## src/rtl/fetch_queue_stage.sv

```systemverilog
// Fetch stage: PC generation, variable-latency imem port, prefetch FIFO.
// Optional FETCH_PERF_CNT_EN adds saturating fetch/squash counters.
module fetch_queue_stage #(
    parameter int unsigned     XLEN            = 32,
    parameter logic [XLEN-1:0] RESET_PC        = 32'h0000_0000,
    parameter int unsigned     FIFO_DEPTH      = 4,
    parameter int unsigned     MAX_OUTSTANDING = 2
) (
    input  logic            i_Clk,
    input  logic            i_Reset_n,
    input  logic            i_PCSrcE,
    input  logic [XLEN-1:0] i_PCTargetE,
    input  logic            i_StallF,
    output logic            o_ImemReqValid,
    output logic [XLEN-1:0] o_ImemReqAddr,
    input  logic            i_ImemReqReady,
    input  logic            i_ImemRspValid,
    input  logic [XLEN-1:0] i_ImemRspData,
    output logic            o_ValidF,
    output logic [XLEN-1:0] o_InstrF,
    output logic [XLEN-1:0] o_PCF,
    output logic [XLEN-1:0] o_PCPlus4F
`ifdef FETCH_PERF_CNT_EN
    ,
    output logic [31:0]     o_FetchCount,
    output logic [31:0]     o_SquashCount
`endif
);

    localparam int unsigned PW = $clog2(FIFO_DEPTH);
    localparam int unsigned CW = PW + 1;
    localparam int unsigned IW =
        (MAX_OUTSTANDING > 1) ? $clog2(MAX_OUTSTANDING) : 1;
    localparam int unsigned OW = $clog2(MAX_OUTSTANDING + 1);
    localparam int unsigned SW = ((CW > OW) ? CW : OW) + 1;

    localparam logic [IW-1:0] IF_LAST = IW'(MAX_OUTSTANDING - 1);
    localparam logic [OW-1:0] OUT_MAX = OW'(MAX_OUTSTANDING);
    localparam logic [SW-1:0] CREDIT  = SW'(FIFO_DEPTH);

    logic [XLEN-1:0] pc_q, pc_d;

    logic [XLEN-1:0] fifo_instr_q [FIFO_DEPTH];
    logic [XLEN-1:0] fifo_pc_q    [FIFO_DEPTH];
    logic [PW-1:0]   wptr_q, wptr_d;
    logic [PW-1:0]   rptr_q, rptr_d;
    logic [CW-1:0]   count_q, count_d;

    logic [XLEN-1:0] ifq_q [MAX_OUTSTANDING];
    logic [IW-1:0]   ifw_q, ifw_d;
    logic [IW-1:0]   ifr_q, ifr_d;
    logic [OW-1:0]   out_q, out_d;
    logic [OW-1:0]   drop_q, drop_d;

    logic            redirect;
    logic            req_valid;
    logic            accept;
    logic            rsp;
    logic            drop_rsp;
    logic            push;
    logic            pop;
    logic            head_valid;
    logic [SW-1:0]   used;
    logic [XLEN-1:0] rsp_pc;

    assign redirect   = i_PCSrcE;
    assign head_valid = (count_q != '0);
    assign used       = SW'(count_q) + SW'(out_q);

    // Credit check: every accepted request is guaranteed a FIFO slot.
    assign req_valid = i_Reset_n && !redirect &&
                       (out_q < OUT_MAX) && (used < CREDIT);
    assign accept    = req_valid && i_ImemReqReady;
    assign rsp       = i_ImemRspValid;
    assign drop_rsp  = rsp && (redirect || (drop_q != '0));
    assign push      = rsp && !drop_rsp;
    assign pop       = head_valid && !i_StallF && !redirect;
    assign rsp_pc    = ifq_q[ifr_q];

    always_comb begin
        pc_d = pc_q;
        if (redirect) begin
            pc_d = {i_PCTargetE[XLEN-1:2], 2'b00};
        end else if (accept) begin
            pc_d = pc_q + XLEN'(4);
        end
    end

    always_comb begin
        ifw_d = ifw_q;
        ifr_d = ifr_q;
        out_d = out_q;
        if (accept) begin
            ifw_d = (ifw_q == IF_LAST) ? '0 : ifw_q + IW'(1);
        end
        if (rsp) begin
            ifr_d = (ifr_q == IF_LAST) ? '0 : ifr_q + IW'(1);
        end
        unique case ({accept, rsp})
            2'b10:   out_d = out_q + OW'(1);
            2'b01:   out_d = out_q - OW'(1);
            default: out_d = out_q;
        endcase
    end

    // In-flight queue is not cleared on redirect; dropped responses drain it.
    always_comb begin
        drop_d = drop_q;
        if (redirect) begin
            drop_d = rsp ? out_q - OW'(1) : out_q;
        end else if (drop_rsp) begin
            drop_d = drop_q - OW'(1);
        end
    end

    always_comb begin
        wptr_d  = wptr_q;
        rptr_d  = rptr_q;
        count_d = count_q;
        if (redirect) begin
            wptr_d  = '0;
            rptr_d  = '0;
            count_d = '0;
        end else begin
            if (push) begin
                wptr_d = wptr_q + PW'(1);
            end
            if (pop) begin
                rptr_d = rptr_q + PW'(1);
            end
            unique case ({push, pop})
                2'b10:   count_d = count_q + CW'(1);
                2'b01:   count_d = count_q - CW'(1);
                default: count_d = count_q;
            endcase
        end
    end

    always_ff @(posedge i_Clk or negedge i_Reset_n) begin
        if (!i_Reset_n) begin
            pc_q    <= RESET_PC;
            wptr_q  <= '0;
            rptr_q  <= '0;
            count_q <= '0;
            ifw_q   <= '0;
            ifr_q   <= '0;
            out_q   <= '0;
            drop_q  <= '0;
        end else begin
            pc_q    <= pc_d;
            wptr_q  <= wptr_d;
            rptr_q  <= rptr_d;
            count_q <= count_d;
            ifw_q   <= ifw_d;
            ifr_q   <= ifr_d;
            out_q   <= out_d;
            drop_q  <= drop_d;
        end
    end

    always_ff @(posedge i_Clk or negedge i_Reset_n) begin
        if (!i_Reset_n) begin
            for (int i = 0; i < FIFO_DEPTH; i++) begin
                fifo_instr_q[i] <= '0;
                fifo_pc_q[i]    <= '0;
            end
        end else if (push) begin
            fifo_instr_q[wptr_q] <= i_ImemRspData;
            fifo_pc_q[wptr_q]    <= rsp_pc;
        end
    end

    always_ff @(posedge i_Clk or negedge i_Reset_n) begin
        if (!i_Reset_n) begin
            for (int i = 0; i < MAX_OUTSTANDING; i++) begin
                ifq_q[i] <= '0;
            end
        end else if (accept) begin
            ifq_q[ifw_q] <= pc_q;
        end
    end

    assign o_ImemReqValid = req_valid;
    assign o_ImemReqAddr  = pc_q;
    assign o_ValidF       = head_valid;
    assign o_InstrF       = head_valid ? fifo_instr_q[rptr_q] : '0;
    assign o_PCF          = head_valid ? fifo_pc_q[rptr_q] : '0;
    assign o_PCPlus4F     = head_valid ? fifo_pc_q[rptr_q] + XLEN'(4) : '0;

`ifdef FETCH_PERF_CNT_EN
    logic [31:0] fetch_cnt_q, fetch_cnt_d;
    logic [31:0] squash_cnt_q, squash_cnt_d;
    logic [32:0] squash_sum;

    assign squash_sum = {1'b0, squash_cnt_q} +
                        (redirect ? 33'(count_q) : 33'd0) +
                        (drop_rsp ? 33'd1 : 33'd0);

    always_comb begin
        fetch_cnt_d  = fetch_cnt_q;
        squash_cnt_d = squash_sum[32] ? '1 : squash_sum[31:0];
        if (accept && (fetch_cnt_q != '1)) begin
            fetch_cnt_d = fetch_cnt_q + 32'd1;
        end
    end

    always_ff @(posedge i_Clk or negedge i_Reset_n) begin
        if (!i_Reset_n) begin
            fetch_cnt_q  <= '0;
            squash_cnt_q <= '0;
        end else begin
            fetch_cnt_q  <= fetch_cnt_d;
            squash_cnt_q <= squash_cnt_d;
        end
    end

    assign o_FetchCount  = fetch_cnt_q;
    assign o_SquashCount = squash_cnt_q;
`endif

endmodule

```

## config.mk

```make
export PLATFORM = ihp-sg13g2
export DESIGN_NAME = fetch_queue_stage
export DESIGN_NICKNAME = d
export VERILOG_FILES = /design/src/rtl/fetch_queue_stage.sv
export SDC_FILE = /design/constraint.sdc
export NUM_CORES = 1
export LEC_CHECK = 0
export ABC_AREA = 1
export BUFFER_PORTS_ARGS = -buffer_cell sg13g2_buf_2
export CORE_MARGIN = 24
export CORE_UTILIZATION = 55
export CTS_CLUSTER_DIAMETER = 30
export DETAILED_ROUTE_END_ITERATION = 16
export PLACE_DENSITY = 0.78
export SYNTH_ARGS = -nofsm -noshare
export SYNTH_HDL_FRONTEND = slang
export SYNTH_SLANG_ARGS = --single-unit
```

## constraint.sdc

```tcl
create_clock -name i_Clk -period 3.4 [get_ports i_Clk]
set_clock_uncertainty 0.05 [all_clocks]
set_input_delay 0 -clock i_Clk [delete_from_list [all_inputs] [get_ports i_Clk]]
set_output_delay 0 -clock i_Clk [all_outputs]
set_load 0.03 [all_outputs]
```

Word level (Yosys, flattened, before mapping)
Index checks and enable logic that the tools add are counted.
{"block": "totals", "ff_bits": 365, "inputBits": 70}
{"block": "op_classes", "add_sub_neg": 12, "magnitude_cmp": 8, "n_eq_ne": 4, "mux": 33, "bitwise": 4, "reduce_logical": 22}
{"operator": "$mux 32", "n": 14}
{"operator": "$bwmux 128", "n": 2}
{"operator": "$bmux 32 s2", "n": 2}
{"operator": "$add 32x3->32 const B", "n": 2}
{"operator": "$bwmux 64", "n": 1}
{"operator": "$demux 32 s2", "n": 1}
{"operator": "$demux 32 s1", "n": 1}
{"operator": "$mux 2", "n": 7}
{"operator": "$reduce_bool 2->1", "n": 6}
{"operator": "$logic_and 1x1->1", "n": 10}
{"operator": "$add 2x1->2 const B", "n": 3}
{"operator": "$ge 3x3->1 const B", "n": 2}
{"operator": "$not 2->3", "n": 2}
{"operator": "$pmux 3 s2", "n": 1}
{"operator": "$reduce_bool 3->1", "n": 2}
{"operator": "$add 3x2->4", "n": 1}
{"operator": "$eq 2x1->1 const B", "n": 2}
{"operator": "$eq 2x2->1 const B", "n": 2}
{"operator": "$ge 2x2->1 const B", "n": 2}
{"operator": "$lt 4x3->1 const B", "n": 1}
{"operator": "$not 1->2", "n": 2}
{"operator": "$pmux 2 s2", "n": 1}
{"operator": "$sub 2x1->2 const B", "n": 2}
{"operator": "$add 3x1->3 const B", "n": 1}
{"operator": "other kinds (9)", "n": 13}

Logic depth before layout (Yosys ltp)
Gate-level depths: netlist of the first run.
{"block": "depth", "ltp_word": 8, "depth_mapped": 25, "mapped_depth_nobuf": 24}

Least setup slack after synthesis of the first run
OpenSTA, ideal clock, no wires.
{"block": "synth_timing", "path_type": "reg2reg", "from": "register pc_q[2], in the netlist o_ImemReqAddr[2]", "to": "register pc_q[31], in the netlist o_ImemReqAddr[31]", "setup_ps": 119, "arrival_ps": 2327, "path_slack_ps": 904, "stages_incl_launch_ff": 23, "period_less_slack_ps": 2496, "path_cell_list": "dfrbpq_1 buf_8 nand2_2 nor3_2 nand4_1 buf_2 nor3_2 nand4_1 buf_2 nor3_2 nand4_1 buf_2 nor3_2 nand4_1 buf_2 nor3_2 nand3_1 buf_2 nor3_2 nand2_1 nand2_1 nand3_1 nand2_1"}
{"block": "synth_between", "elab_chain_cells": 3}
{"element": "start, declared", "line_no": "41", "source": "logic [XLEN-1:0] pc_q, pc_d;"}
{"element": "start signal, assigned", "line_no": "150", "source": "pc_q <= pc_d;"}
{"element": "$add 32x3->32", "line_no": "85", "source": "pc_d = pc_q + XLEN'(4);"}
{"element": "$mux 32", "line_no": "84", "source": "end else if (accept) begin"}
{"element": "$mux 32", "line_no": "82", "source": "if (redirect) begin"}
Every way passes these cells. The select of a mux whose other input is x is not followed.
A chain may end at the register's enable or synchronous reset.

Worst setup path in the final report of the first run
{"block": "layout_timing", "from": "register rptr_q[0]", "to": "output o_PCPlus4F[31]"}
{"block": "layout_between", "elab_chain_cells": 6}
{"element": "start, declared", "line_no": "46", "source": "logic [PW-1:0] rptr_q, rptr_d;"}
{"element": "start signal, assigned", "line_no": "152", "source": "rptr_q <= rptr_d;"}
{"element": "$not 2->3 (not written as such)", "line_no": "188", "source": "assign o_PCPlus4F = head_valid ? fifo_pc_q[rptr_q] + XLEN'(4) : '0;"}
{"element": "$bmux 32 s2", "line_no": "188"}
{"element": "$mux 32 (not written as such) (2 in series)", "line_no": "188"}
{"element": "$add 32x3->32", "line_no": "188"}
{"element": "$mux 32", "line_no": "188"}
{"element": "end, declared", "line_no": "22", "source": "output logic [XLEN-1:0] o_PCPlus4F"}
Every way passes these cells. The select of a mux whose other input is x is not followed.

==> flow_summary_export.csv, run 1 <==
group,metric,value,unit
synth,yosysWarnings,1,
placed_design,hpwl,48200,um
timing,drv_fanout,1,
setup_path,cpMaxStageDelayCell,"dfrbpq_2",
setup_path,rr_worst_depth,17,
cells_and_area,antenna_cells,0,
route,avgViaCountPerCell,6.32,
timing,final.period_utilization,97.6,%
power,ir_worst_vdd,0.00742,V
cts,cts.sinks,351,
die,die_h,287,um
power,leakage,1340,nW
cts,htreeDepth,4,
timing,holdWs,0.0962,ns
die,core-area,56000,um2
route,metal2_length,37200,um
global_routing,grt_pass1_wl,109000,um
placed_design,placement.io_buffers,191,
cts,cts_tree,"built",
route,postRouteAntennaNets,0,
run_status,outcome,"finished with violations",
synth,syn_avg_cell_area,15.9,um2
cells_and_area,fin_util,73.4,%
run_status,violations,"fanout limit",
placed_design,routabilityCongestion,0.538,
cells_and_area,layout-drive-gt1-share,15.5,%
cts,clk_pin_slew,0.02,ns
synth,synth_top_area_cell,"dfrbpq_1",
timing,hold_violations,0,
power,power,20.5,mW
global_routing,grt_pass1_vias,15618,
placed_design,placed_cell_area,33700,um2
hold_path,hold_path.class,"in -> reg",
synth,yosysSeqAreaShare,54.5,%
setup_path,cp.arrival,3.27,ns
synth,synth_cell_types,33,
cells_and_area,fin_nets,2532,
timing,drv_slew,0,
cts,cts_buffers,108,
timing,tightestPinTransition,0.560,ns
global_routing,grt_max_degree,17,
route,drt_iter0_drc,1154,
synth,synth_area_leaders,"dfrbpq_1, o21ai_1, nand2_1",
timing,fin_tns_setup,0,ns
setup_path,max_stage_delay,0.24,ns
die,die_x,287,um
setup_path,critPathMaxFanout,8,
die,die-area,82600,um2
cells_and_area,final_area,41100,um2
die,placementRows,62,
route,route.metal3.wl,29500,um
global_routing,grt_usage,11.0,%
timing,setup_violations,0,
route,top_layer_used,"Metal5",
global_routing,grt.overflow.total,0,
power,power_density,500,nW/um2
route,avgRoutedWirePerCell,28.2,um
cts,clk_latency,0.41,ns
timing,fmax,301,MHz
cells_and_area,fin_cells,2526,
synth,synth_seq_cells,351,
global_routing,antenna_found_initial,0,
route,firstDrtPassIters,5,
setup_path,worstSetupPathType,"reg -> out",
synth,synthesis.area,31500,um2
route,vias,15963,
synth,yosysTopAreaCellShare,54.5,%
timing,post-route-min-period,3.32,ns
placed_design,dp_cells,2252,
route,totalWireLength,71200,um
route,wl_metal4,4440,um
synth,synthCells,1983,
setup_path,worstPathRequired,3.35,ns
synth,synth_flop_cell,"dfrbpq_1",
die,tap_cells,0,
placed_design,pre_cts_ws,0.306,ns
cts,cts-root-buf,"buf_8",
setup_path,worst_path_most_repeated_cell,"nor2_2",
die,initial_core_util,56.3,%
die,boundaryPins,200,
timing,maxSlewHeadroom,77.7,%
hold_path,hold_depth,4,
cts,clock_path_buffers,3,
setup_path,crit_path_start_kind,"flip-flop",
cells_and_area,area_growth_syn_to_layout,30.4,%
route,remaining_drc_errors,0,
setup_path,worstSetupEndpointType,"output pin",
timing,post-route-worst-setup-slack,0.0821,ns
flow_run,drv_cap,0,
==> final cells by class <==
cell class                      instances  area, um2
Clock inverter                         39        270
Multi-Input combinational cell       1266      11900
Timing Repair Buffer                  526       4860
Fill cell                            2153      14900
Sequential cell                       351      17200
Tie cell                                6       43.5
Inverter                              203       1120
Clock buffer                          135       5750
==> where the power goes <==
part | total (mW) | internal, mW | switching (mW)
sequential | 7.97 | 7.50 | 0.471
combinational | 5.23 | 1.85 | 3.38
clock | 7.33 | 5.43 | 1.90
==> critical path: cells and delay by family (launching register included) <==
kind          cells  cell delay, ns
flops             1            0.24
buf+inv           4            0.40
simple gates     22            2.22
==> cells in the final DEF (no fill, tap or decap), drive strengths merged, types with 6 or more instances in the layout <==
master / instances
inv: 242
nor2b: 6
nand3: 62
dlygate4sd3: 70
xnor2: 14
buf: 591
nand4: 7
nand2: 276
mux2: 82
a22oi: 42
o21ai: 250
nor2: 182
nor3: 24
nand2b: 83
dfrbpq: 351
a21oi: 194
a21o: 33
tielo: 6
==> final timing paths <==
kind | to | from | slack (ns)
max in group asynchronous | fifo_instr_q[46]$_DFFE_PN0P_ | i_Reset_n | 1.63
worst max-delay path | o_PCPlus4F[31] | rptr_q[0]$_DFFE_PN0P_ | 0.08
worst min-delay path | fifo_instr_q[29]$_DFFE_PN0P_ | i_ImemRspData[29] | 0.1
min in group asynchronous | o_ImemReqAddr[15]$_DFFE_PN0P_ | i_Reset_n | 0.17
worst min register to register | ifw_q$_DFFE_PN0P_ | ifw_q$_DFFE_PN0P_ | 0.23
worst max register to register | o_ImemReqAddr[31]$_DFFE_PN0P_ | o_ImemReqAddr[2]$_DFFE_PN0P_ | 0.25
==> cell families (layout without fill, tap and decap cells) <==
kind of cell    after synthesis  count (layout)  share of synthesized area, %
simple gates                647             647                          16.5
other cells                   1               6                        0.0230
mux                          82              82                          4.72
flops                       351             351                          54.5
buf+inv                     365             903                          7.86
compound gates              520             520                          15.6
xor+xnor                     17              17                         0.783
==> sequential cells by signal, summed over array words and instances, names as in the netlist <==
signal         count
o_ImemReqAddr     30
ifr_q              1
ifq_q             60
ifw_q              1
fifo_pc_q        120
rptr_q             2
wptr_q             2
count_q            3
fifo_instr_q     128
out_q              2
drop_q             2
==> metal layers <==
layer   track usage, %  up-vias
Metal1               -     7794
Metal2            28.5     7478
Metal3            16.5      682
Metal4           0.464        9
Metal5               0        -
==> synth_stat cells, types with 2 or more instances <==
cell      number
buf_1        139
nand3b_1       2
nor3_2         9
nand2_2        9
nand2b_1      81
a22oi_1       42
buf_2         16
nor2_2         7
o21ai_1      250
buf_16         2
inv_1        201
nand2_1      267
nor3_1        15
and2_1         3
nor2b_1        6
nand2b_2       2
xor2_1         3
nor2_1       175
a21o_1        33
mux2_1        82
dfrbpq_1     351
xnor2_1       14
a21oi_1      194
nand4_1        7
nand3_1       62
buf_8          4
==> repair_timing <==
item,in CTS,in global routing
hold buffers,70,0
pin swaps,2,9
endpoints found under the hold margin,184,0
resized for setup,1,17
setup buffers,3,27
endpoints found under the setup margin,3,14
Note: power is estimated with default switching activity, not from simulation.
==> run 2, diff against run 1 <==
--- a/config.mk
+++ b/config.mk
@@ -12,6 +12,7 @@
 export CTS_CLUSTER_DIAMETER = 30
 export DETAILED_ROUTE_END_ITERATION = 16
 export PLACE_DENSITY = 0.78
+export RECOVER_POWER = 25
 export SYNTH_ARGS = -nofsm -noshare
 export SYNTH_HDL_FRONTEND = slang
 export SYNTH_SLANG_ARGS = --single-unit
==> flow_summary_export.csv, run 2 (synthesis results as in run 1) <==
group,metric,value,unit
global_routing,grt_pass1_vias,15618,
setup_path,path_depth,26,
cells_and_area,layout-drive-gt1-share,14.2,%
global_routing,grt_usage,11.0,%
timing,final.period_utilization,97.8,%
setup_path,crit_family,"simple AND/OR/NAND/NOR gates",
cells_and_area,fin_nets,2532,
setup_path,rr_worst_depth,17,
placed_design,dp_cells,2252,
cells_and_area,largest_reg_flops,128,
die,boundaryPins,200,
setup_path,cp.arrival,3.27,ns
setup_path,crit_buf_inv,4,
setup_path,worst_path_most_repeated_cell,"nor2_2",
cts,htreeDepth,4,
setup_path,worstSetupEndpointType,"output pin",
route,avgViaCountPerCell,6.31,
cts,clk_latency,0.41,ns
global_routing,grt.overflow.total,0,
cells_and_area,final_area,41000,um2
placed_design,placed_cell_area,33700,um2
route,remaining_drc_errors,0,
timing,tightestPinTransition,0.571,ns
die,die_x,287,um
placed_design,placement.io_buffers,191,
setup_path,crit_path_start_kind,"flip-flop",
timing,holdWs,0.0951,ns
timing,hold_violations,0,
power,leakage,1340,nW
placed_design,hpwl,48200,um
timing,fmax,301,MHz
cts,cts_buffers,108,
route,route.metal3.wl,29600,um
cells_and_area,final_common_cell,"dfrbpq_1",
run_status,outcome,"finished with violations",
cts,cts_tree,"built",
route,metal2_length,37400,um
cts,clk_pin_slew,0.02,ns
die,die_h,287,um
cells_and_area,fin_cells,2526,
timing,maxSlewHeadroom,77.2,%
timing,drv_slew,0,
die,core-area,56000,um2
route,vias,15937,
global_routing,grt_max_degree,17,
power,ir_worst_vdd,0.00739,V
global_routing,antenna_found_initial,0,
setup_path,worstPathRequired,3.35,ns
run_status,violations,"fanout limit",
setup_path,max_stage_delay,0.24,ns
route,wl_metal4,4190,um
die,die-area,82600,um2
setup_path,crit_path_start,"rptr_q[0]$_DFFE_PN0P_",
timing,setup_violations,0,
cells_and_area,top_regs,"fifo_instr_q: 128 flops, fifo_pc_q: 120 flops, ifq_q: 60 flops",
setup_path,timing.rr.start,"o_ImemReqAddr[2]$_DFFE_PN0P_",
cells_and_area,largest-register,"fifo_instr_q",
hold_path,hold_path.class,"in -> reg",
die,placementRows,62,
timing,drv_fanout,1,
global_routing,grt.busiest_layer,"Metal2",
global_routing,globalRoutemetal2Util,28.5,%
setup_path,crit_path_end,"o_PCPlus4F[31]",
setup_path,cpMaxStageDelayCell,"dfrbpq_2",
power,power,20.5,mW
global_routing,grt_pass1_wl,109000,um
timing,post-route-min-period,3.32,ns
route,firstDrtPassIters,6,
route,drt_iter0_drc,1165,
setup_path,r2r_end,"o_ImemReqAddr[31]$_DFFE_PN0P_",
placed_design,routabilityCongestion,0.538,
setup_path,worstSetupPathType,"reg -> out",
cts,cts.sinks,351,
cts,cts-root-buf,"buf_8",
setup_path,critPathMaxFanout,8,
global_routing,grt_use_metal3,16.5,%
global_routing,grtUsagemetal4,0.464,%
route,postRouteAntennaNets,0,
cells_and_area,most-common-layout-cells,"dfrbpq_1, buf_1, nand2_1, o21ai_1, inv_1",
route,avgRoutedWirePerCell,28.2,um
power,power_density,500,nW/um2
cts,clock_path_buffers,3,
flow_run,drv_cap,0,
route,totalWireLength,71200,um
die,initial_core_util,56.3,%
setup_path,rrSetupSlack,0.25,ns
cells_and_area,area_growth_syn_to_layout,30.2,%
cells_and_area,antenna_cells,0,
die,tap_cells,0,
## run 2: cell count changes in the layout (fill, tap and decap cells not counted)
cell	change
buf_1	+32
buf_2	-32
## run 2: area by class of cell
cell class                 count  area, um2
clock buffer                 135       5750
clock inverter                39        270
fill                        2172      15000
inverter                     203       1120
multi-input combinational   1266      11900
sequential                   351      17200
tie                            6       43.5
timing repair buffer         526       4800
## run 2: tightest hold or removal path: stages
cell	delay, ns
dlygate4sd3_1	0.36
buf_2	0.08
nand2_1	0.04
o21ai_1	0.04
## run 2: worst min-delay path by stage
stage | start | endpoint | slack, ns | cells after the start
floorplan | i_Reset_n | count_q[0]$_DFFE_PN0P_ | 0.05 | 0
global placement | i_ImemRspData[30] | fifo_instr_q[30]$_DFFE_PN0P_ | 0.12 | 3
detailed placement | i_ImemRspData[15] | fifo_instr_q[15]$_DFFE_PN0P_ | 0.12 | 3
CTS | i_PCTargetE[5] | o_ImemReqAddr[5]$_DFFE_PN0P_ | 0.05 | 4
global route | i_ImemRspData[16] | fifo_instr_q[16]$_DFFE_PN0P_ | 0.05 | 4
finish | i_ImemRspData[29] | fifo_instr_q[29]$_DFFE_PN0P_ | 0.1 | 4
## run 2: where the power goes
group          switching [mW]  internal (mW)  total (mW)
Clock                    1.90           5.43        7.34
Sequential              0.473           7.50        7.98
Combinational            3.38           1.84        5.22
Total                    5.75           14.8        20.5
## run 2: metal layers
metal / share of wire, % / vias to the layer above
Metal5: 0.051 / -
Metal4: 5.9 / 10
Metal3: 42 / 645
Metal2: 53 / 7484
Metal1: - / 7798
## run 2: repair_timing
| action | 4_1_cts | 5_1_grt |
|---|---|---|
| hold buffers | 70 | 0 |
| setup endpoints to repair | 3 | 14 |
| gates resized for setup | 1 | 17 |
| setup buffers | 3 | 27 |
| endpoints found under the hold margin | 184 | 0 |
| pin swaps | 2 | 9 |
| gates cloned | 0 | 0 |
## run 2: per-stage QoR
stage               utilization, %  TNS, ns  setup slack (ns)
CTS                           72.9        0           0.00369
floorplan                        -        0             0.904
global placement              60.1        0             0.514
finish                        73.3        0            0.0764
global route                  73.3   -0.721            -0.160
detailed placement            60.1        0             0.306
==> run 3, diff against run 2 <==
--- a/config.mk
+++ b/config.mk
@@ -7,11 +7,13 @@
 export LEC_CHECK = 0
 export ABC_AREA = 1
 export BUFFER_PORTS_ARGS = -buffer_cell sg13g2_buf_2
+export CELL_PAD_IN_SITES_DETAIL_PLACEMENT = 1
+export CELL_PAD_IN_SITES_GLOBAL_PLACEMENT = 1
 export CORE_MARGIN = 24
-export CORE_UTILIZATION = 55
+export CORE_UTILIZATION = 47
 export CTS_CLUSTER_DIAMETER = 30
 export DETAILED_ROUTE_END_ITERATION = 16
-export PLACE_DENSITY = 0.78
+export PLACE_DENSITY_LB_ADDON = 0.1
 export RECOVER_POWER = 25
 export SYNTH_ARGS = -nofsm -noshare
 export SYNTH_HDL_FRONTEND = slang
==> flow_summary_export.csv, run 3 (synthesis results as in run 1) <==
group,metric,value,unit
run_status,outcome,"finished with violations",
run_status,violations,"fanout limit, setup timing",
setup_path,cp.arrival,3.45,ns
timing,tightestPinTransition,0.646,ns
cells_and_area,top_regs,"fifo_instr_q: 128 flops, fifo_pc_q: 120 flops, ifq_q: 60 flops",
setup_path,critPathMaxFanout,6,
cells_and_area,antenna_cells,0,
die,core-area,65500,um2
setup_path,worst_path_most_repeated_cell,"buf_1",
cts,htreeDepth,4,
setup_path,crit_path_start_kind,"flip-flop",
power,ir_worst_vdd,0.0100,V
power,p_comb_share,24.8,%
setup_path,cpMaxStageDelayCell,"dfrbpq_2",
die,tap_cells,0,
die,placementRows,67,
cells_and_area,fin_nets,2595,
power,power_density,504,nW/um2
route,remaining_drc_errors,0,
placed_design,routabilityCongestion,0.539,
global_routing,grt_usage,10.4,%
global_routing,antenna_found_initial,0,
cells_and_area,most-common-layout-cells,"dfrbpq_1, buf_1, nand2_1, o21ai_1, inv_1",
timing,post-route-min-period,3.50,ns
cts,clk_latency,0.42,ns
timing,post-route-worst-setup-slack,-0.0951,ns
die,boundaryPins,200,
die,initial_core_util,48.1,%
cells_and_area,layout-drive-gt1-share,15.1,%
route,vias,15574,
route,totalWireLength,76700,um
die,die-area,94200,um2
cells_and_area,seq_area,17200,um2
power,leakage,1550,nW
route,drt_iter0_drc,737,
cts,cts.sinks,351,
placed_design,placement.io_buffers,191,
setup_path,worstPathRequired,3.35,ns
timing,hold_violations,0,
timing,fmax,286,MHz
cells_and_area,final_common_cell,"dfrbpq_1",
cells_and_area,area_growth_syn_to_layout,34.0,%
route,avgRoutedWirePerCell,29.4,um
hold_path,hold_path.class,"in -> reg",
global_routing,grt_pass1_vias,16449,
timing,grt_setup_unrepaired,"true",
cells_and_area,fin_util,64.5,%
power,power,21.3,mW
cts,cts_buffers,123,
setup_path,max_stage_delay,0.25,ns
cts,clock_path_buffers,3,
timing,drv_fanout,1,
placed_design,dp_cells,2249,
power,p_int,15.4,mW
cts,cts-root-buf,"buf_8",
cells_and_area,largest_reg_flops,128,
flow_run,drv_cap,0,
route,firstDrtPassIters,5,
cells_and_area,fin_cells,2609,
setup_path,rrSetupSlack,0.37,ns
setup_path,worstSetupPathType,"reg -> out",
cells_and_area,fillCellCount,4046,
placed_design,hpwl,53200,um
cells_and_area,multi_input_area,11900,um2
power,p_switching,5.89,mW
cts,cts_tree,"built",
global_routing,grt.overflow.total,0,
timing,final.period_utilization,103,%
setup_path,worstSetupEndpointType,"output pin",
cts,clk_pin_slew,0.02,ns
timing,setup_violations,1,
timing,maxSlewHeadroom,74.2,%
cells_and_area,largest-register,"fifo_instr_q",
route,avgViaCountPerCell,5.97,
timing,drv_slew,0,
power,pwr-share-clk,37.9,%
die,die_h,307,um
power,seqPwrFrac,37.4,%
route,postRouteAntennaNets,0,
global_routing,grt_pass1_wl,117000,um
global_routing,grt_max_degree,17,
power,switching_share,27.7,%
die,die_x,307,um
## run 3: path summary, 6_finish.rpt
check / from / end / depth (start not counted)
min in group asynchronous: i_Reset_n / fifo_instr_q[85]$_DFFE_PN0P_ / 3
setup reg to reg: o_ImemReqAddr[2]$_DFFE_PN0P_ / o_ImemReqAddr[31]$_DFFE_PN0P_ / 18
max in group asynchronous: i_Reset_n / fifo_instr_q[6]$_DFFE_PN0P_ / 8
setup / recovery: rptr_q[0]$_DFFE_PN0P_ / o_PCPlus4F[12] / 34
hold reg to reg: ifq_q[24]$_DFFE_PN0P_ / ifq_q[24]$_DFFE_PN0P_ / 2
hold / removal: i_ImemRspData[24] / fifo_instr_q[24]$_DFFE_PN0P_ / 4
## run 3: final cells by class
type / count / share of cell area [%]
sequential: 351 / 40.7
multi-input combinational: 1266 / 28.1
clock buffer: 149 / 15.1
timing repair buffer: 574 / 12.5
inverter: 203 / 2.66
clock inverter: 60 / 0.919
tie: 6 / 0.103
## run 3: through the flow
stage / instance area, um2 / hold WS [ns] / TNS (ns) / setup slack [ns]
after floorplan: 31600 / 0.0470 / 0 / 0.904
after global placement: 33600 / 0.125 / 0 / 0.379
after detailed placement: 33600 / 0.127 / 0 / 0.194
after CTS: 41800 / 0.0338 / 0 / 0.00152
after global routing: 42200 / 0.0385 / -0.930 / -0.352
final: 42200 / 0.0786 / -0.0951 / -0.0951
## run 3: critical path: cells and delay by family (launching register included)
family,cells,cell delay [ns]
buf+inv,22,1.75
compound gates,1,0.08
flops,1,0.25
simple gates,11,0.95
## run 3: repair_timing
item | in CTS | in global routing
gates resized for setup | 4 | 13
hold buffers | 80 | 0
endpoints found under the setup margin | 6 | 17
setup buffers | 9 | 62
hold endpoints to repair | 174 | 0
pin swaps | 5 | 12
## run 3: power groups by stage
stage               clock network (mW)  logic [mW]  registers, mW
finish                            8.06        5.27           7.95
global route                      8.32        5.83           8.05
detailed placement                   0        5.11           7.96
global placement                     0        4.98           7.92
floorplan                            0        3.38           7.86
CTS                               8.10        5.28           7.95
## run 3: per-layer routing
| layer | global-route usage, % | wire (um) |
|---|---|---|
| Metal5 | 0 | 1 |
| Metal2 | 26.1 | 41200 |
| Metal3 | 16.4 | 33500 |
| Metal4 | 0.0589 | 1930 |
